## src/rtl/sspram_param_if.sv

```systemverilog
// Access bus of the parametrised single-port slice RAM: user side drives
// ce/we/ad/di, the RAM returns combinational f, registered q and busy.
interface sspram_param_if #(
    parameter int DATA_WIDTH = 2,
    parameter int ADDR_WIDTH = 4
);
    logic                  ce;
    logic                  we;
    logic [ADDR_WIDTH-1:0] ad;
    logic [DATA_WIDTH-1:0] di;
    logic [DATA_WIDTH-1:0] f;
    logic [DATA_WIDTH-1:0] q;
    logic                  busy;

    modport master (output ce, we, ad, di, input f, q, busy);
    modport slave  (input ce, we, ad, di, output f, q, busy);
endinterface

```

## src/rtl/sspram_param.sv

```systemverilog
// Parametrised single-port distributed RAM slice with a combinational read port,
// a pipelined registered read port and an optional clear-to-INITVAL sequencer.
module sspram_param #(
    parameter int                                DATA_WIDTH     = 2,
    parameter int                                ADDR_WIDTH     = 4,
    parameter logic [DATA_WIDTH*(2**ADDR_WIDTH)-1:0] INITVAL    = '0,
    parameter string                             WRITEMODE      = "NORMAL",
    parameter bit                                OUTREG         = 1'b0,
    parameter string                             REGSET         = "RESET",
    parameter bit                                CLEAR_ON_RESET = 1'b0
) (
    input  logic           clk,
    input  logic           lsr,
    sspram_param_if.slave  bus
);
    localparam int DEPTH = 2 ** ADDR_WIDTH;
    localparam logic [DATA_WIDTH-1:0]             REG_INIT   = (REGSET == "SET") ? '1 : '0;
    localparam logic [ADDR_WIDTH:0]               LAST_WORD  = (ADDR_WIDTH + 1)'(DEPTH - 1);
    localparam logic [DEPTH-1:0][DATA_WIDTH-1:0]  INIT_WORDS = INITVAL;

    typedef enum logic [1:0] {ST_RST, ST_CLR, ST_RDY} state_t;

    state_t                          state;
    logic                            busy_q;
    logic [ADDR_WIDTH:0]             cnt;
    logic [ADDR_WIDTH-1:0]           clr_ad;
    logic [DATA_WIDTH-1:0]           rd_word;
    logic [DATA_WIDTH-1:0]           r_q;
    logic [DATA_WIDTH-1:0]           q2_q;
    logic                            user_en;

    // NOTE: the array has no reset branch; it starts from INITVAL and LSR only
    // restarts the sequencer, so contents survive reset unless a clear runs.
    logic [DEPTH-1:0][DATA_WIDTH-1:0] mem = INITVAL;

    assign clr_ad  = cnt[ADDR_WIDTH-1:0];
    assign rd_word = mem[bus.ad];
    assign user_en = bus.ce && !busy_q;

    // Sequencer runs regardless of ce; the extra counter bit keeps it from wrapping.
    always_ff @(posedge clk or posedge lsr) begin
        if (lsr) begin
            state  <= ST_RST;
            busy_q <= 1'b1;
            cnt    <= '0;
        end else begin
            case (state)
                ST_RST: begin
                    if (CLEAR_ON_RESET) begin
                        state <= ST_CLR;
                    end else begin
                        state  <= ST_RDY;
                        busy_q <= 1'b0;
                    end
                end
                ST_CLR: begin
                    cnt <= cnt + 1'b1;
                    if (cnt == LAST_WORD) begin
                        state  <= ST_RDY;
                        busy_q <= 1'b0;
                    end
                end
                default: ;
            endcase
        end
    end

    always_ff @(posedge clk) begin
        if (state == ST_CLR) begin
            mem[clr_ad] <= INIT_WORDS[clr_ad];
        end else if (user_en && bus.we) begin
            mem[bus.ad] <= bus.di;
        end
    end

    // rd_word is the pre-edge contents, which is exactly what read-before-write needs.
    always_ff @(posedge clk or posedge lsr) begin
        if (lsr) begin
            r_q  <= REG_INIT;
            q2_q <= REG_INIT;
        end else if (user_en) begin
            q2_q <= r_q;
            if (!bus.we) begin
                r_q <= rd_word;
            end else if (WRITEMODE == "WRITETHROUGH") begin
                r_q <= bus.di;
            end else if (WRITEMODE == "READBEFOREWRITE") begin
                r_q <= rd_word;
            end
        end
    end

    assign bus.f    = rd_word;
    assign bus.q    = OUTREG ? q2_q : r_q;
    assign bus.busy = busy_q;
endmodule

```

## src/flat_wrapper.sv

```systemverilog
// flat-port wrapper written by rule: the top's interface ports become plain ports
module sspram_param_flat 
#(
    parameter int                                DATA_WIDTH     = 2,
    parameter int                                ADDR_WIDTH     = 4,
    parameter logic [DATA_WIDTH*(2**ADDR_WIDTH)-1:0] INITVAL    = '0,
    parameter string                             WRITEMODE      = "      ",
    parameter bit                                OUTREG         = 1'b0,
    parameter string                             REGSET         = "     ",
    parameter bit                                CLEAR_ON_RESET = 1'b0
)
  (clk, lsr, bus_ce, bus_we, bus_ad, bus_di, bus_f, bus_q, bus_busy);
  sspram_param_if #(.DATA_WIDTH(DATA_WIDTH), .ADDR_WIDTH(ADDR_WIDTH)) bus_i ();
  input  logic clk;
  input  logic lsr;
  input wire logic [$bits(bus_i.ce)-1:0] bus_ce;
  input wire logic [$bits(bus_i.we)-1:0] bus_we;
  input wire logic [$bits(bus_i.ad)-1:0] bus_ad;
  input wire logic [$bits(bus_i.di)-1:0] bus_di;
  output wire logic [$bits(bus_i.f)-1:0] bus_f;
  output wire logic [$bits(bus_i.q)-1:0] bus_q;
  output wire logic [$bits(bus_i.busy)-1:0] bus_busy;
  assign bus_i.ce = bus_ce;
  assign bus_i.we = bus_we;
  assign bus_i.ad = bus_ad;
  assign bus_i.di = bus_di;
  assign bus_f = bus_i.f;
  assign bus_q = bus_i.q;
  assign bus_busy = bus_i.busy;
  sspram_param #(.DATA_WIDTH(DATA_WIDTH), .ADDR_WIDTH(ADDR_WIDTH), .INITVAL(INITVAL), .WRITEMODE(WRITEMODE), .OUTREG(OUTREG), .REGSET(REGSET), .CLEAR_ON_RESET(CLEAR_ON_RESET)) u_core (.clk(clk), .lsr(lsr), .bus(bus_i));
endmodule
```

## config.mk

```make
export PLATFORM = asap7
export DESIGN_NAME = sspram_param_flat
export DESIGN_NICKNAME = d
export VERILOG_FILES = /design/src/rtl/sspram_param_if.sv /design/src/rtl/sspram_param.sv /design/src/flat_wrapper.sv
export SDC_FILE = /design/constraint.sdc
export NUM_CORES = 1
export LEC_CHECK = 0
export BUFFER_PORTS_ARGS = -buffer_cell BUFx2_ASAP7_75t_R
export CAP_MARGIN = 20
export CORE_ASPECT_RATIO = 1.25
export CORE_MARGIN = 3
export CORE_UTILIZATION = 40
export CORNER = WC
export CTS_BUF_LIST = BUFx4_ASAP7_75t_R BUFx8_ASAP7_75t_R
export DETAILED_ROUTE_END_ITERATION = 8
export RECOVER_POWER = 100
export SYNTH_ARGS = -nofsm -noshare
export SYNTH_HDL_FRONTEND = slang
export SYNTH_SLANG_ARGS = --single-unit
```

## constraint.sdc

```tcl
# times in ps, capacitances in fF
create_clock -name clk -period 425 [get_ports clk]
set_input_delay 106.25 -clock clk [delete_from_list [all_inputs] [get_ports clk]]
set_output_delay 106.25 -clock clk [all_outputs]
set_load 10 [all_outputs]
```

### Yosys cells after proc, flatten, opt, wreduce, memory -nomap -nowiden

Memory sizes are Yosys's and may differ from the RTL's.
Cells that the tools add are included.

* bits in registers: 42
* bits in read-only memories: 32
* bits of input ports: 10
* output and inout bits: 5
* word-level logic and storage cells: 55
* memories kept: 1

Memories
* (no name shown): depth 16, bits a word 2, rd ports 1, clocked after Yosys merged registers in 0, write ports 0, line sspram_param.sv:70 `mem[clr_ad] <= INIT_WORDS[clr_ad];`

* add/sub/neg operators: 1
* $lt $le $gt $ge: 4
* eq/ne operators: 3
* multiplexer cells: 15
* bitwise gates (word level): 1
* reductions and logical operators: 10

Operators by type and width (number)
* $bwmux W32: 2
* $mux W32: 2
* $demux W2 S4: 2
* $lt A4 B5 Y1 const B: 2
* $mux W2: 5
* $bmux W2 S4: 1
* $ge A4 B1 Y1 const B: 2
* $add A5 B1 Y5 const B: 1
* $eq A5 B4 Y1 const B: 1
* $logic_and A1 B1 Y1: 4
* $pmux W2 S2: 1
* $reduce_and A2 Y1: 2
* $reduce_bool A2 Y1: 2
* $eq A2 B1 Y1 const B: 1
* $logic_not A2 Y1: 1
* $ne A2 B1 Y1 const B: 1
* $pmux W1 S2: 1
* $logic_not A1 Y1: 1
* $mux W1: 1
* $not A1 Y1: 1

### Longest topological paths before layout

* depth in word-level cells: 7
* mapped depth: 7
* gate-level depth less buffers: 5

### Worst setup path before layout

No wires, ideal clock.

* path kind: in2out
* start point: input port bus_ad[0]
* end point: output port bus_f[1]
* arrival time: 368.4 ps
* data required time: 318.8 ps
* path slack: -49.6 ps
* cell stages on the path: 6
* buffers on the path: 1
* path through: BUFx6f > INVx2 > AND2x2 > OA211x2 > OR4x1 > AO21x1

* cells in the longest elaborated chain, start to end: 2

Ends and longest elaborated chain
* from (decl): line flat_wrapper.sv:18 `input wire logic [$bits(bus_i.ad)-1:0] bus_ad;`
* $bmux W2 S4: line sspram_param.sv:37 `assign rd_word = mem[bus.ad];`
* $mux W2 (not written as such): line sspram_param.sv:37
* to (decl): line flat_wrapper.sv:20 `output wire logic [$bits(bus_i.f)-1:0] bus_f;`

Every way passes these cells. The select of a mux whose other input is x is not followed.

### Final worst setup path

* start point: register u_core.mem[5] in the netlist's numbering
* end point: output port bus_f[1]

* cells in the longest elaborated chain, start to end: 2

Ends and longest elaborated chain
* from (decl): line sspram_param.sv:34 `logic [DEPTH-1:0][DATA_WIDTH-1:0] mem = INITVAL;`
* from (signal, indexed assignment): line sspram_param.sv:70
* from (signal, indexed assignment): line sspram_param.sv:72 `mem[bus.ad] <= bus.di;`
* $bmux W2 S4: line sspram_param.sv:37
* $mux W2 (not written as such): line sspram_param.sv:37

Every way passes these cells. The select of a mux whose other input is x is not followed.

==> impl_metrics.yaml <==
cts:
  cts_buffers: 5
  cts-root-buf: "BUFx4"
  tritoncts: "done"
  clock_latency_ps: 79
  clockBufferDepth: 2
  htree_num_levels: 2
  cts.sinks: 36
  clk_pin_slew_ps: 32
layout:
  fin_nets: 290
  area_delta_synth_final_pct: 25.98
  fin_area_um2: 34.22
  final_cell_mix: "BUFx2, NAND2x1, DFFHQNx1"
  drive_gt1_share_pct: 45.20
  insertedDiodeCount: 0
  final_common_cell: "BUFx2"
critical_path:
  r2r_setup_slack_ps: 79
  cp_cell_sequence: "NAND2x1 > OA211x2 > OR3x1 > AND3x1 > AO21x2 > BUFx6f"
  start_kind: "flop"
  reg2reg_from: "u_core.bus.busy"
  reg2reg_to: "u_core.mem[3]"
  crit_family: "simple AND/OR/NAND/NOR gates"
  cp_slowest_stage_delay_ps: 87
  crit_slowest_cell: "DFFHQNx1"
  critPathCaptureType: "output pin"
  crit_arrival_ps: 395
  criticalPathCategory: "reg2out"
  cp_max_fo: 2
  cp.required_ps: 319
  cp-startpoint: "u_core.mem[5]"
  critical_path_buf_inv_count: 1
  r2r_cells: 5
detailed_routing:
  viasPerCell: 5.726
  vias: 1987
  final_antenna_net_count: 0
  drt-total-wl_um: 553
  dr_wl_m4_um: 38
  drcViolationCount: 0
  first_pass_iters: 4
  wl_m2_um: 231
  wl_m3_um: 270
  drt_iter0_drc: 47
  avgRoutedWirePerCell_um: 1.594
global_route:
  grt_pass1_vias: 1898
  grt_pass1_wl_um: 895
  grt_usage_pct: 3.382
  overflow: 0
  grt_max_degree: 17
flow_run:
  cap_viol_max_count: 0
synth:
  netlist_instances: 215
  yosysUniqueCellTypes: 23
  synth_seq_area_share_pct: 39.94
  ys_warn_count: 1
  syn_avg_cell_area_um2: 0.1263
  netlist_area_um2: 27.16
  synth-seq-cells: 36
sta:
  period_minus_slack_ps: 501.0
  rsz0062_at_grt: "yes"
  fin_crit_sh_pct: 117.9
  fin_tns_setup_ps: -151.8
  worst_pin_slew_ps: 99.26
  finalSetupViolations: 2
  max-slew-margin-rel_pct: 68.98
  drv_slew: 0
  fmax_ghz: 1.996
  hold_slack_ps: 32.71
  layout_setup_ws_ps: -75.96
  hold_viol_final: 0
  finClkSkew_ps: 4.317
min_path:
  hold_path_class: "in2async"
pwr:
  totalPowerFinal_w: 0.0002413
  p_leak_nw: 377.1
  ir_drop_uv: 1493
  cellPowerDensity_nw_per_um2: 7052
die:
  ios: 15
  die-area_um2: 203.4
  core-area_um2: 65.44
  std_cell_rows: 33
  die_width_um: 13.37
  initial_core_util_pct: 41.51
  die_h_um: 15.21
outcome:
  status: "finished, violations left"
  violations: "negative setup slack"
placed_design:
  place_congestion: 0.5428
  dp_hpwl_um: 411.7
  io_buffer_count: 14
  postPlaceCellArea_um2: 32.28
worst reg2reg max path: cells and delay by family, from the launching register on:
family / cells / stage delay [ps]
simple gates: 2 / 142
compound gates: 1 / 36
buf+inv: 2 / 75
flops: 1 / 91
logic make-up (layout without fill, tap and decap cells):
group	Yosys count	count (layout)	synth area share (%)
simple gates	89	89	29.74
other cells	1	5	0.1610
compound gates	54	54	20.61
buf+inv	35	97	9.554
flops	36	36	39.94
repair_timing:
| item | CTS | global route |
|---|---|---|
| pin swaps | 18 | 6 |
| cloned | 1 | 0 |
| hold buffers | 0 | 0 |
| gates resized for setup | 14 | 0 |
| endpoints found under the setup margin | 2 | 2 |
| setup buffers | 4 | 3 |
synthesized netlist by cell type:
master	number	area, um2
BUFx2	4	0.2916
NOR2x1	11	0.9623
TIEHIx1	1	0.04374
NAND2x1	45	3.937
OR5x1	1	0.1166
BUFx12f	2	0.5249
NAND3x1	2	0.3208
DFFASRHQNx1	4	1.516
OA211x2	18	2.100
INVx1	21	0.9185
AO21x1	12	1.050
AND3x1	5	0.4374
AND5x1	2	0.2333
OR2x2	4	0.3499
DFFHQNx1	32	9.331
AND2x2	4	0.3499
OA21x2	24	2.449
OR4x1	4	0.4082
INVx3	1	0.07290
INVx2	2	0.1166
OR3x1	11	0.9623
BUFx6f	4	0.5832
INVx4	1	0.08748
power breakdown:
| part | total [W] | internal (W) | leakage, nW | switching (W) |
|---|---|---|---|---|
| registers | 0.000112 | 0.000102 | 115 | 0.0000101 |
| clock network | 0.0000544 | 0.0000293 | 14.9 | 0.0000251 |
| logic | 0.0000746 | 0.0000434 | 247 | 0.0000309 |
| total | 0.000241 | 0.000175 | 377 | 0.0000661 |
layer usage:
layer	track usage, %	share of wire (%)
M7	0	0
M6	0	0
M5	0.9893	2.2
M4	1.337	6.9
M3	6.698	49
M2	7.350	42
flip-flops by register name, summed over array words and instances (netlist names):
name	count
u_core.bus.busy	1
u_core.bus.q	2
u_core.mem	32
u_core.state	1
worst max-delay path by stage:
| stage | end | depth (start not counted) |
|---|---|---|
| 2_1_floorplan | bus_f[0] | 6 |
| 3_3_place_gp | bus_f[0] | 8 |
| 4_1_cts | bus_f[1] | 6 |
| 5_1_grt | bus_f[1] | 6 |
| 6_report | bus_f[1] | 6 |
| 3_5_place_dp | bus_f[1] | 8 |
area by class of cell:
class	instances	area (um2)
fillers	373	31.22
multi-input cells	143	13.76
flip-flops and latches	36	10.85
repair buffers	63	5.249
well taps	66	1.925
inverters	25	1.239
clock buffers	8	0.8894
tie cells	5	0.2187
repair inverters	1	0.08748
through the flow:
stage / setup slack, ps / utilization, % / instances
after floorplan: -24.70 / - / 219
after global placement: -107.3 / 49.33 / 331
after detailed placement: -107.3 / 49.33 / 331
after CTS: -76.91 / 51.98 / 344
after global routing: -87.71 / 52.30 / 347
final: -75.96 / 52.30 / 347
Note: power is estimated with default switching activity, not from simulation.
